`config.mk`:
```
export PLATFORM = asap7
export DESIGN_NAME = mem_port_arbiter
export DESIGN_NICKNAME = d
export VERILOG_FILES = /design/src/rtl/mem_port_arbiter.sv
export SDC_FILE = /design/constraint.sdc
export NUM_CORES = 1
export LEC_CHECK = 0
export BUFFER_PORTS_ARGS = -buffer_cell BUFx2_ASAP7_75t_R
export CORE_UTILIZATION = 45
export CORNER = BC
export DETAILED_ROUTE_END_ITERATION = 10
export PLACE_DENSITY_LB_ADDON = 0.12
export REMOVE_ABC_BUFFERS = 1
export SLEW_MARGIN = 20
export SYNTH_ARGS = -nofsm -noshare
export SYNTH_HDL_FRONTEND = slang
export SYNTH_SLANG_ARGS = --single-unit
```
`constraint.sdc`:
```
# times in ps, capacitances in fF
create_clock -name clk -period 563 [get_ports clk]
set_input_delay 112.6 -clock clk [delete_from_list [all_inputs] [get_ports clk]]
set_output_delay 112.6 -clock clk [all_outputs]
set_load 1 [all_outputs]
```
`src/rtl/mem_port_arbiter.sv`:
```
// Round-robin arbiter sharing one cache request port among NUM_REQ load/store units.
// One request in flight at a time. A timeout guard completes a stalled access with an error.
module mem_port_arbiter #(
    parameter int NUM_REQ = 4,
    parameter int ADDR_W  = 12,
    parameter int DATA_W  = 8,
    parameter int TIMEOUT = 16
) (
    input  logic                        clk,
    input  logic                        rst,
    input  logic [NUM_REQ-1:0]          req_valid,
    input  logic [NUM_REQ-1:0]          req_write,
    input  logic [NUM_REQ*ADDR_W-1:0]   req_addr,
    input  logic [NUM_REQ*DATA_W-1:0]   req_wdata,
    output logic [NUM_REQ-1:0]          req_gnt,
    output logic [NUM_REQ-1:0]          req_err,
    output logic [DATA_W-1:0]           rsp_rdata,
    output logic                        mem_valid,
    output logic                        mem_write,
    output logic [ADDR_W-1:0]           mem_addr,
    output logic [DATA_W-1:0]           mem_wdata,
    input  logic                        mem_ready,
    input  logic                        mem_done,
    input  logic [DATA_W-1:0]           mem_rdata,
    output logic                        busy,
    output logic [$clog2(NUM_REQ)-1:0]  owner
);

    localparam int IDW = $clog2(NUM_REQ);
    localparam int CW  = $clog2(TIMEOUT);

    typedef enum logic [1:0] {IDLE, ISSUE, WAIT, RESP} state_t;

    state_t             state_q, state_d;
    logic [IDW-1:0]     ptr_q, ptr_d;
    logic [IDW-1:0]     id_q, id_d;
    logic               write_q, write_d;
    logic [ADDR_W-1:0]  addr_q, addr_d;
    logic [DATA_W-1:0]  wdata_q, wdata_d;
    logic [CW-1:0]      cnt_q, cnt_d;
    logic               err_q, err_d;
    logic [DATA_W-1:0]  rdata_q, rdata_d;

    logic               pick_vld;
    logic [IDW-1:0]     pick_id;
    logic [IDW-1:0]     idx;

    // First requester at or above ptr, wrapping around.
    always_comb begin
        pick_vld = 1'b0;
        pick_id  = '0;
        idx      = '0;
        for (int k = 0; k < NUM_REQ; k++) begin
            idx = IDW'((int'(ptr_q) + k) % NUM_REQ);
            if (!pick_vld && req_valid[idx]) begin
                pick_vld = 1'b1;
                pick_id  = idx;
            end
        end
    end

    always_comb begin
        state_d = state_q;
        ptr_d   = ptr_q;
        id_d    = id_q;
        write_d = write_q;
        addr_d  = addr_q;
        wdata_d = wdata_q;
        cnt_d   = cnt_q;
        err_d   = err_q;
        rdata_d = rdata_q;
        case (state_q)
            IDLE: begin
                if (pick_vld) begin
                    id_d    = pick_id;
                    write_d = req_write[pick_id];
                    addr_d  = req_addr[int'(pick_id)*ADDR_W +: ADDR_W];
                    wdata_d = req_wdata[int'(pick_id)*DATA_W +: DATA_W];
                    cnt_d   = '0;
                    err_d   = 1'b0;
                    state_d = ISSUE;
                end
            end
            ISSUE, WAIT: begin
                cnt_d = cnt_q + 1'b1;
                // A completion in the expiry cycle still counts as success.
                if (mem_done) begin
                    rdata_d = mem_rdata;
                    state_d = RESP;
                end else if (cnt_q == CW'(TIMEOUT-1)) begin
                    err_d   = 1'b1;
                    state_d = RESP;
                end else if (state_q == ISSUE && mem_ready) begin
                    state_d = WAIT;
                end
            end
            RESP: begin
                ptr_d   = (int'(id_q) == NUM_REQ-1) ? '0 : id_q + 1'b1;
                state_d = IDLE;
            end
            default: state_d = IDLE;
        endcase
    end

    always_ff @(posedge clk) begin
        if (rst) begin
            state_q <= IDLE;
            ptr_q   <= '0;
            id_q    <= '0;
            write_q <= 1'b0;
            addr_q  <= '0;
            wdata_q <= '0;
            cnt_q   <= '0;
            err_q   <= 1'b0;
            rdata_q <= '0;
        end else begin
            state_q <= state_d;
            ptr_q   <= ptr_d;
            id_q    <= id_d;
            write_q <= write_d;
            addr_q  <= addr_d;
            wdata_q <= wdata_d;
            cnt_q   <= cnt_d;
            err_q   <= err_d;
            rdata_q <= rdata_d;
        end
    end

    assign mem_valid = (state_q == ISSUE);
    assign mem_write = write_q;
    assign mem_addr  = addr_q;
    assign mem_wdata = wdata_q;
    assign busy      = (state_q != IDLE);
    assign owner     = id_q;
    assign rsp_rdata = rdata_q;
    assign req_gnt   = (state_q == RESP) ? ({{(NUM_REQ-1){1'b0}}, 1'b1} << id_q) : '0;
    assign req_err   = req_gnt & {NUM_REQ{err_q}};

endmodule
```
# == Word level (Yosys, flattened, before mapping) ==
# Cells that the tools add are included.
# totals
input_bits,100
reg_bits,40
# op_classes
add_sub_neg,5
bitwise,1
n_shift,3
eq_ne,9
reduce_logical,16
magnitude_cmp,5
mul,1
muxes,31
# op_table
operator,n
$shiftx 48x7->12,1
$shiftx 32x6->8,1
$mux 2,9
$lt 2x3->1 const B,5
$mux 1,12
$bmux 1 s2,5
$mux 4,2
$pmux 4 s2,1
$reduce_and 2->1,4
$ne 2x2->1 const B,3
$pmux 2 s3,1
$add 2x1->2 const B,2
$add 2x2->2 const B,2
$add 4x1->4 const B,1
$and 4x4->4,1
$eq 2x1->1 const B,2
$eq 2x2->1 const B,2
$eq 4x4->1 const B,1
$logic_and 1x1->1,4
$mul 2x2->4 const B,1
$ne 4x4->1 const B,1
$reduce_and 4->1,1
$reduce_bool 2->1,2
$shl 1x2->4 const A,1
4 further kinds,6

# == Logic depth before layout (Yosys ltp) ==
# Gate-level depths: netlist (run 1).
# logic_depth
depth_word,14
depth_mapped,8
ltp_nobuf,5

# == Worst setup path after synthesis (run 1) ==
# OpenSTA, ideal clock, no wires.
# synth_path
path_type,register -> output
startpoint,reg state_q[1]
endpoint,out req_err[0]
path_stages_with_launch,5
n_path_buf,1
arrival_time_ps,140.6
t_required_ps,450.4
slack_ps,309.8
cell_sequence,DFFHQNx1 BUFx2 NOR2x1 AND3x1 AND2x2
# synth_via
elab_chain_len,3
# synth_rtl
element,line,source
start: declaration,34,"state_t state_q, state_d;"
start signal: assignment,117,state_q <= state_d;
$eq 2x2->1,136,"assign req_gnt = (state_q == RESP) ? ({{(NUM_REQ-1){1'b0}}, 1'b1} << id_q) : '0;"
$mux 4,136,
named net req_gnt[0],15,"output logic [NUM_REQ-1:0] req_gnt,"
$and 4x4->4,137,assign req_err = req_gnt & {NUM_REQ{err_q}};
end: declaration,16,"output logic [NUM_REQ-1:0] req_err,"
# The timed path passes the listed nets, and every way through them passes these cells.

# == Worst setup path in the final report (run 1) ==
# layout_path
startpoint,reg state_q[0]
endpoint,out req_err[2]
# layout_via
elab_chain_len,3
# layout_rtl
element,line
$eq 2x2->1,136
$mux 4,136
$and 4x4->4,137
# Every way passes these cells.

==> results of run 1 <==
==> where the power goes <==
| group | internal, mW | switching (mW) | total (mW) |
|---|---|---|---|
| clock network | 0.0216 | 0.0376 | 0.0592 |
| registers | 0.125 | 0.00907 | 0.134 |
| logic | 0.0685 | 0.0572 | 0.126 |
==> layer usage <==
metal / routed length (um) / global-route usage [%] / part of all wire (%)
M7: 0 / 0 / 0
M3: 506 / 17.8 / 46
M6: 0 / 0 / 0
M2: 367 / 19.9 / 33
M4: 145 / 4.76 / 13
M5: 83 / 4.54 / 7.5
==> Yosys cell counts, drive strengths merged <==
library cell / count / area, sq um
OR5: 1 / 0.117
NAND2: 9 / 0.787
AND2: 9 / 0.846
DFFHQN: 40 / 11.7
NAND3: 1 / 0.292
AO22: 3 / 0.394
OR4: 2 / 0.219
OAI21: 4 / 0.467
BUF: 35 / 3.24
NOR2: 6 / 0.525
OR2: 3 / 0.262
AO221: 3 / 0.452
AO21: 20 / 1.75
AND3: 5 / 0.437
OR3: 32 / 2.80
INV: 46 / 2.07
AO32: 14 / 1.63
OA211: 89 / 10.4
OA21: 7 / 0.714
AOI21: 14 / 1.63
AND4: 1 / 0.102
XNOR2: 2 / 0.321
AOI221: 8 / 1.63
==> worst max-delay path by stage <==
stage	depth (start not counted)	slack (ps)	startpoint	to
CTS	5	219	state_q[0]	req_err[2]
global route	5	206	state_q[0]	req_err[2]
detailed placement	6	201	req_valid[3]	mem_wdata[4]
floorplan	5	258	req_valid[1]	mem_addr[0]
finish	5	218	state_q[0]	req_err[2]
global placement	6	204	req_valid[3]	mem_wdata[6]
==> worst max-delay path: cells and delay by family (launching register included) <==
kind	cells	cell delay (ps)
flip-flops	1	89
AND/OR/NAND/NOR	3	80
buffers and inverters	2	19
==> final cells by class <==
type                            count  area share (%)
Timing Repair Buffer              140            19.5
Tap cell                           70            3.89
Inverter                           46            3.95
Sequential cell                    40            22.3
Multi-Input combinational cell    233            49.2
Clock buffer                        7            1.14
Clock inverter                      1           0.139
==> kinds of logic after synthesis <==
logic type	Yosys count	share of synthesized area [%]
xor+xnor	2	0.751
simple gates	69	14.9
flops	40	27.3
compound gates	162	44.6
buf+inv	81	12.4
==> sequential cells by signal (all words and copies together), names as in the netlist <==
register,count
mem_write,1
ptr_q,2
mem_wdata,8
cnt_q,4
mem_addr,12
err_q,1
owner,2
state_q,2
rsp_rdata,8
==> metrics by stage <==
step	instances	worst slack, ps
after floorplan	319	258
after global placement	529	204
after detailed placement	529	201
after CTS	537	219
after global routing	537	206
final	537	218
==> cell usage in the layout, fill, tap and decap left out, types with 2 or more instances in the layout <==
cell type	n
AO22x1	3
OR2x2	3
XNOR2x2	2
BUFx2	145
NAND2x1	9
OA21x2	7
BUFx4f	2
AO32x1	14
OAI21x1	4
AO21x1	20
NOR2x1	6
OR3x1	32
INVx2	2
INVx3	2
AO221x1	2
AOI21x1	14
OA211x2	89
INVx1	43
AND2x2	8
AOI221x1	8
AND3x1	5
DFFHQNx1	40
==> metrics.txt, run 1 <==
status complete, no violations; ant diodes 0; CTS tree done; Tot Pwr 0.319 mW; Sink Count 40; final layout net count between 500 and 600; worst hold endpoint mem_addr[0]; R2R setup slack between 300 and 400 ps; worst hold slack between 40 and 50 ps; worst path arrival time roughly 230 ps; Post-Syn Instances between 300 and 400; Placer Congestion roughly 0.55; setup TNS 0 ps; clock slew at reported path FFs 28 ps; Placeable Area 91.3 sq um; Mapped Area roughly 43 sq um; die footprint roughly 140 sq um; Non-Filler Cell Area, Final 52.4 sq um; share of post-route cells with drive strength above 1 ~57%; Via density 7.44; Netlist cell types 31; Syn Area/Cell between 0.1 and 0.15 sq um; post-CTS resize count 0; global-route wire length before repair 1730 um; Antenna Nets Post-Route 0; total congestion overflow 0; Crit. End Element primary output; RR Startpoint ptr_q[0]; worst-case clock skew about 3.1 ps; VDD IR max roughly 0.0019 V; DR vias 3994; hold path start mem_addr[0]; DRT iter0 DRCs 92; fin crit period 345 ps; Worst-Margin Slew 213 ps; Required @ worst endpoint about 450 ps; Post-DP HPWL between 700 and 800 um; register bit total from synthesis 40; Port Buf Inserts 140; Critical Path, Cell by Cell NOR2x1 -> AND3x1 -> NAND2x1 -> INVx1 -> BUFx2; Crit Path Category reg2out; Worst-Skew Late Latency approximately 40 ps; slowest stage delay, CP around 90 ps; P per Cell Area slightly above 6000 nW/um^2; max-cap check violation count 0; total wire length between 1000 and 1500 um; worst relative slew slack 33.4%; row cnt 35; multi-input logic area roughly 26 sq um; worst min-delay path category reg2reg; Die H 11.7 um; FF-to-FF End mem_addr[5]; total CTS buffers 5; Routed WL per cell around 2.1 um; register area share after synthesis about 27%; CP max-delay cell DFFHQNx1; # DRC 0; Die Width approximately 12 um; Placed Area about 52 sq um; P_leak between 30 and 40 nW; vias in the first global route ~3900; Fmax slightly below 3 GHz; Setup Buffers After CTS 0; max-slew violations 0; Hold Crit Depth 2; TritonRoute pass-1 iters 4; fill cell count 551; R2R cell count 4; Fin. Hold Viols 0; CP max FO 17; Worst Setup Start Kind flip-flop; Initial Utilization between 40 and 50%; YS warnings 1; final core occ 57.4%; fin crit share about three fifths; Final setup viols 0; Reg area 11.7 sq um; Ports 141; Area Overhead vs Synth 22.7%; CTS Hold Bufs 0; largest net degree at the start of global routing 43; H-tree Lvls 2; CTS root buffer BUFx2; GRT Overall Usage under 10%; RSZ-0062 raised after global routing no; worst-case clock buffer depth 2
Note: power is estimated with default switching activity, not from simulation.
==> run 2, diff against run 1 <==
Clock period 563 ps to 361 ps, I/O delays scaled along.
==> run 2 against run 1 <==
  * Die area did not move
  * Worst hold slack improved by 0.20 ps
  * Worst setup slack got worse by 150 ps
  * Critical path type unchanged
  * Routed wire length rose by 1.4%
  * Register-to-register slack got worse by 170 ps
  * Highest routed layer unchanged
  * First-iteration DRC count rose by 51%
  * Final cell count rose by 0.74%
  * Cell area rose by 1.2%
  * Flip-flop and latch count did not move
  * Clock power rose by 100%
  * Via count rose by 1.4%
  * Global-route usage rose by 0.068 points
==> metrics.txt, run 2 (synthesized netlist as in run 1, its figures left out) <==
M3 usage 18.3%; largest net degree at the start of global routing 43; Required @ worst endpoint between 200 and 300 ps; Via density between 7 and 8; Post-DP HPWL approximately 800 um; Sink Count 40; Placer Congestion 0.554; die footprint between 100 and 150 sq um; total CTS buffers 5; global-route M2 utilization between 10% and 20%; worst min-delay path category reg2reg; row cnt 35; H-tree Lvls 2; fin crit share between 80% and 90%; Non-Filler Cell Area, Final about 53 sq um; Port Buf Inserts 140; Cells after DPL 533; global-route wire length before repair 1730 um; Routed WL per cell ~2.1 um; worst relative slew slack 56.1%; total congestion overflow 0; # DRC 0; P_leak roughly 31 nW; status complete, no violations; GR Util M4 under 10%; Worst Setup Start Kind flip-flop; Initial Utilization between 40% and 50%; ant diodes 0; DR vias about 4100; Placeable Area 91.3 sq um; Worst-Margin Slew 141 ps; most frequent cells in the layout BUFx2 (145), OA211x2 (89), INVx1 (43); total wire length ~1100 um; Most Crowded Layer GR M2; vias in the first global route slightly below 4000; CP max FO 14; CTS root buffer BUFx2; Placed Area between 50 and 60 sq um; Ports about 140; max-slew violations 0; most common cell after layout, fill and taps aside BUFx2; max-cap check violation count 0; Crit Path Category reg2out; worst hold slack between 40 and 50 ps; Die Width ~12 um; DRT iter0 DRCs around 140; TritonRoute pass-1 iters 4; final layout net count 570; setup TNS 0 ps; Fin. Hold Viols 0; VDD IR max between 0.002 and 0.003 V; worst-case clock buffer depth 2; worst path arrival time around 220 ps; worst-case clock skew roughly 4.0 ps; Fmax 3.42 GHz; Die H 11.7 um; Area Overhead vs Synth 24.1%; Largest register FFs 12; RSZ-0062 raised after global routing no; Final setup viols 0; Antenna Nets Post-Route 0; post-CTS resize count 0; fill cell count roughly 570; fin crit period 292 ps; P per Cell Area roughly 10000 nW/um^2; Setup Buffers After CTS 0; Layout Cells excl Fill around 540; share of post-route cells with drive strength above 1 a little under three fifths; Crit. End Element primary output; GRT Overall Usage approximately a tenth; CTS Hold Bufs 0; Worst-Skew Late Latency between 40 and 50 ps; CTS tree done; final core occ roughly three fifths; clock slew at reported path FFs 32 ps
[run 2: cell count changes in the layout (fill, tap and decap cells not counted)]
cell / before / now
BUFx12: 0 / 2
BUFx3: 0 / 4
BUFx4f: 2 / 0
INVx3: 2 / 1
INVx5: 0 / 1
[run 2: worst max-delay path: stages, from the launching register on]
cell and delay [ps]:
DFFHQNx1 77, NOR2x1 44, AND3x1 26, NAND2x1 9
INVx1 6, BUFx2 14
[run 2: cell type report]
class                           instances  area [sq um]  share of cell area (%)
Clock buffer                            7         0.831                    1.57
Clock inverter                          1         0.102                   0.192
Sequential cell                        40          11.7                    22.0
Timing Repair Buffer                  144          10.6                    19.9
Multi-Input combinational cell        233          25.8                    48.6
Tap cell                               70          2.04                    3.85
Inverter                               46          2.07                    3.90
[run 2: worst paths after layout]
kind,startpoint,slack [ps],cells after the start,endpoint
worst max register to register,ptr_q[0],137,5,mem_addr[7]
worst max-delay path,state_q[1],69,5,req_err[2]
worst min register to register,mem_addr[6],45,2,mem_addr[6]
worst min-delay path,mem_addr[6],45,2,mem_addr[6]
[run 2: routing by layer]
layer | routed length [um] | part of all wire [%]
M3 | 514 | 46
M2 | 374 | 33
M5 | 90 | 8.0
M4 | 140 | 13
M7 | 0 | 0
M6 | 0 | 0
[run 2: where the power goes]
part / total, mW / leakage (nW) / internal (mW) / switching (mW)
sequential: 0.206 / 6.48 / 0.195 / 0.0115
combinational: 0.200 / 23.7 / 0.107 / 0.0926
clock: 0.121 / 0.756 / 0.0589 / 0.0616
total: 0.527 / 30.9 / 0.361 / 0.166
[run 2: stage by stage]
| step | setup WS, ps | power [mW] |
|---|---|---|
| after detailed placement | 93.1 | 0.413 |
| after global placement | 94.1 | 0.412 |
| after global routing | 59.4 | 0.544 |
| after CTS | 70.0 | 0.529 |
| after floorplan | 96.1 | 0.349 |
| final | 68.7 | 0.527 |
==> run 3, diff against run 2 <==
Clock period 361 ps to 260 ps, I/O delays scaled along.
==> run 3 against run 2 <==
  * Critical path depth did not move
  * Power rose by 39%
  * Non-clock buffer count rose by 5
  * First-iteration DRC count fell by 47%
  * Final cell count rose by 0.92%
  * Clock power rose by 39%
  * Combinational power rose by 40%
  * Flip-flop and latch count did not move
  * Die area did not move
  * Sequential power rose by 39%
  * Clock-buffer cell count rose by 1
  * Largest cell class unchanged
==> metrics.txt, run 3 (synthesized netlist as in run 1, its figures left out) <==
RSZ-0062 raised after global routing no; worst-case clock skew 2.56 ps; CTS root buffer BUFx2; total CTS buffers 5; post-CTS resize count 0; Area Overhead vs Synth 25.3%; hold path start req_addr[43]; TritonRoute pass-1 iters 2; Fin. Hold Viols 0; Routed WL per cell between 2 and 2.5 um; Worst Setup Start Kind flip-flop; GRT Overall Usage under 10%; CTS Hold Bufs 0; most frequent cells in the layout BUFx2 (145), OA211x2 (89), INVx1 (43); Placeable Area about 91 sq um; Crit. End Element primary output; Fmax slightly above 4 GHz; Port Buf Inserts between 100 and 150; Worst-Margin Slew roughly 95 ps; RR Startpoint ptr_q[1]; Setup WS pre-CTS 26.3 ps; Via density 7.32; DR vias between 3000 and 4000; M3 usage 19.1%; P per Cell Area around 14000 nW/um^2; CP max FO 8; Critical Path, Cell by Cell NOR2x1 -> AND3x1 -> NAND2x1 -> INVx1 -> BUFx2; share of post-route cells with drive strength above 1 roughly 57%; final setup margin between 15 and 20 ps; Ports approximately 140; R2R setup slack 39 ps; P_leak roughly 32 nW; Sink Count 40; Hold Crit Depth 3; VDD IR max about 0.0035 V; # DRC 0; ant diodes 0; worst-case clock buffer depth 2; setup TNS 0 ps; Post-DP HPWL 813 um; Required @ worst endpoint 208 ps; worst min-delay path category in2reg; CP max-delay cell DFFHQNx1; Antenna Nets Post-Route 0; slowest stage delay, CP 61 ps; CTS tree done; Die Width roughly 12 um; Worst-Skew Late Latency approximately 39 ps; Setup Buffers After CTS 0; DRT iter0 DRCs 74; Most Crowded Layer GR M3; Final setup viols 0; Reg area between 10 and 15 sq um; worst relative slew slack a little over two thirds; H-tree Lvls 2; fin crit share a little over 90%; fill cell count around 580; worst hold endpoint mem_addr[7]; final layout net count between 500 and 600; status complete, no violations; R2R cell count 5; total congestion overflow 0; largest net degree at the start of global routing 43; worst path arrival time roughly 190 ps; Crit Path Category reg2out; max-slew violations 0; Largest register FFs 12; Initial Utilization approximately 47%; fin crit period 243 ps; max-cap check violation count 0; Die H 11.7 um; row cnt 35; global-route M2 utilization between 10% and 20%; FF-to-FF End mem_addr[5]; multi-input logic area approximately 26 sq um; total wire length between 1000 and 1500 um; most common cell after layout, fill and taps aside BUFx2; vias in the first global route between 3000 and 4000; global-route wire length before repair 1730 um; GR Util M4 under 10%; clock slew at reported path FFs 28 ps; die footprint 138 sq um; Placer Congestion about 0.56
==> run 3: area by class of cell <==
class                           instances  area share [%]
Multi-Input combinational cell        233            48.1
Inverter                               46            3.87
Timing Repair Buffer                  149            20.6
Clock buffer                            8            1.77
Tap cell                               70            3.81
Sequential cell                        40            21.8
==> run 3: routing by layer <==
layer	share of wire [%]	wire length, um
M3	46	510
M6	0	0
M7	0	0
M4	14	150
M2	33	362
M5	7.7	85
==> run 3: power by group <==
group	internal, mW	switching [mW]	leakage, nW
clock network	0.0874	0.0805	0.761
logic	0.152	0.129	24.3
registers	0.270	0.0155	6.48
==> run 3: stage by stage <==
step                total power, mW  util [%]  cells  hold slack, ps  instance area, sq um
finish                        0.735      58.6    546            28.0                  53.5
global placement              0.575      57.6    538            43.1                  52.6
CTS                           0.738      58.6    546            27.1                  53.5
global route                  0.759      58.6    546            26.5                  53.5
floorplan                     0.485         -    319            44.9                  39.5
detailed placement            0.576      57.6    538            43.5                  52.6
==> run 3: how the worst max path moves through the flow <==
stage / startpoint / slack (ps) / endpoint / depth (start not counted)
5_1_grt: state_q[0] / 8 / req_err[2] / 5
3_3_place_gp: req_valid[3] / 28 / mem_wdata[6] / 6
4_1_cts: state_q[0] / 17 / req_err[2] / 5
6_report: state_q[0] / 17 / req_err[2] / 5
3_5_place_dp: req_valid[3] / 26 / mem_wdata[6] / 6
2_1_floorplan: req_valid[1] / 15 / mem_addr[0] / 5
==> run 3: critical path: cells and delay by family, from the launching register on <==
family	cells	cell delay [ps]
AND/OR/NAND/NOR	3	68
flip-flops	1	61
buffers and inverters	2	20
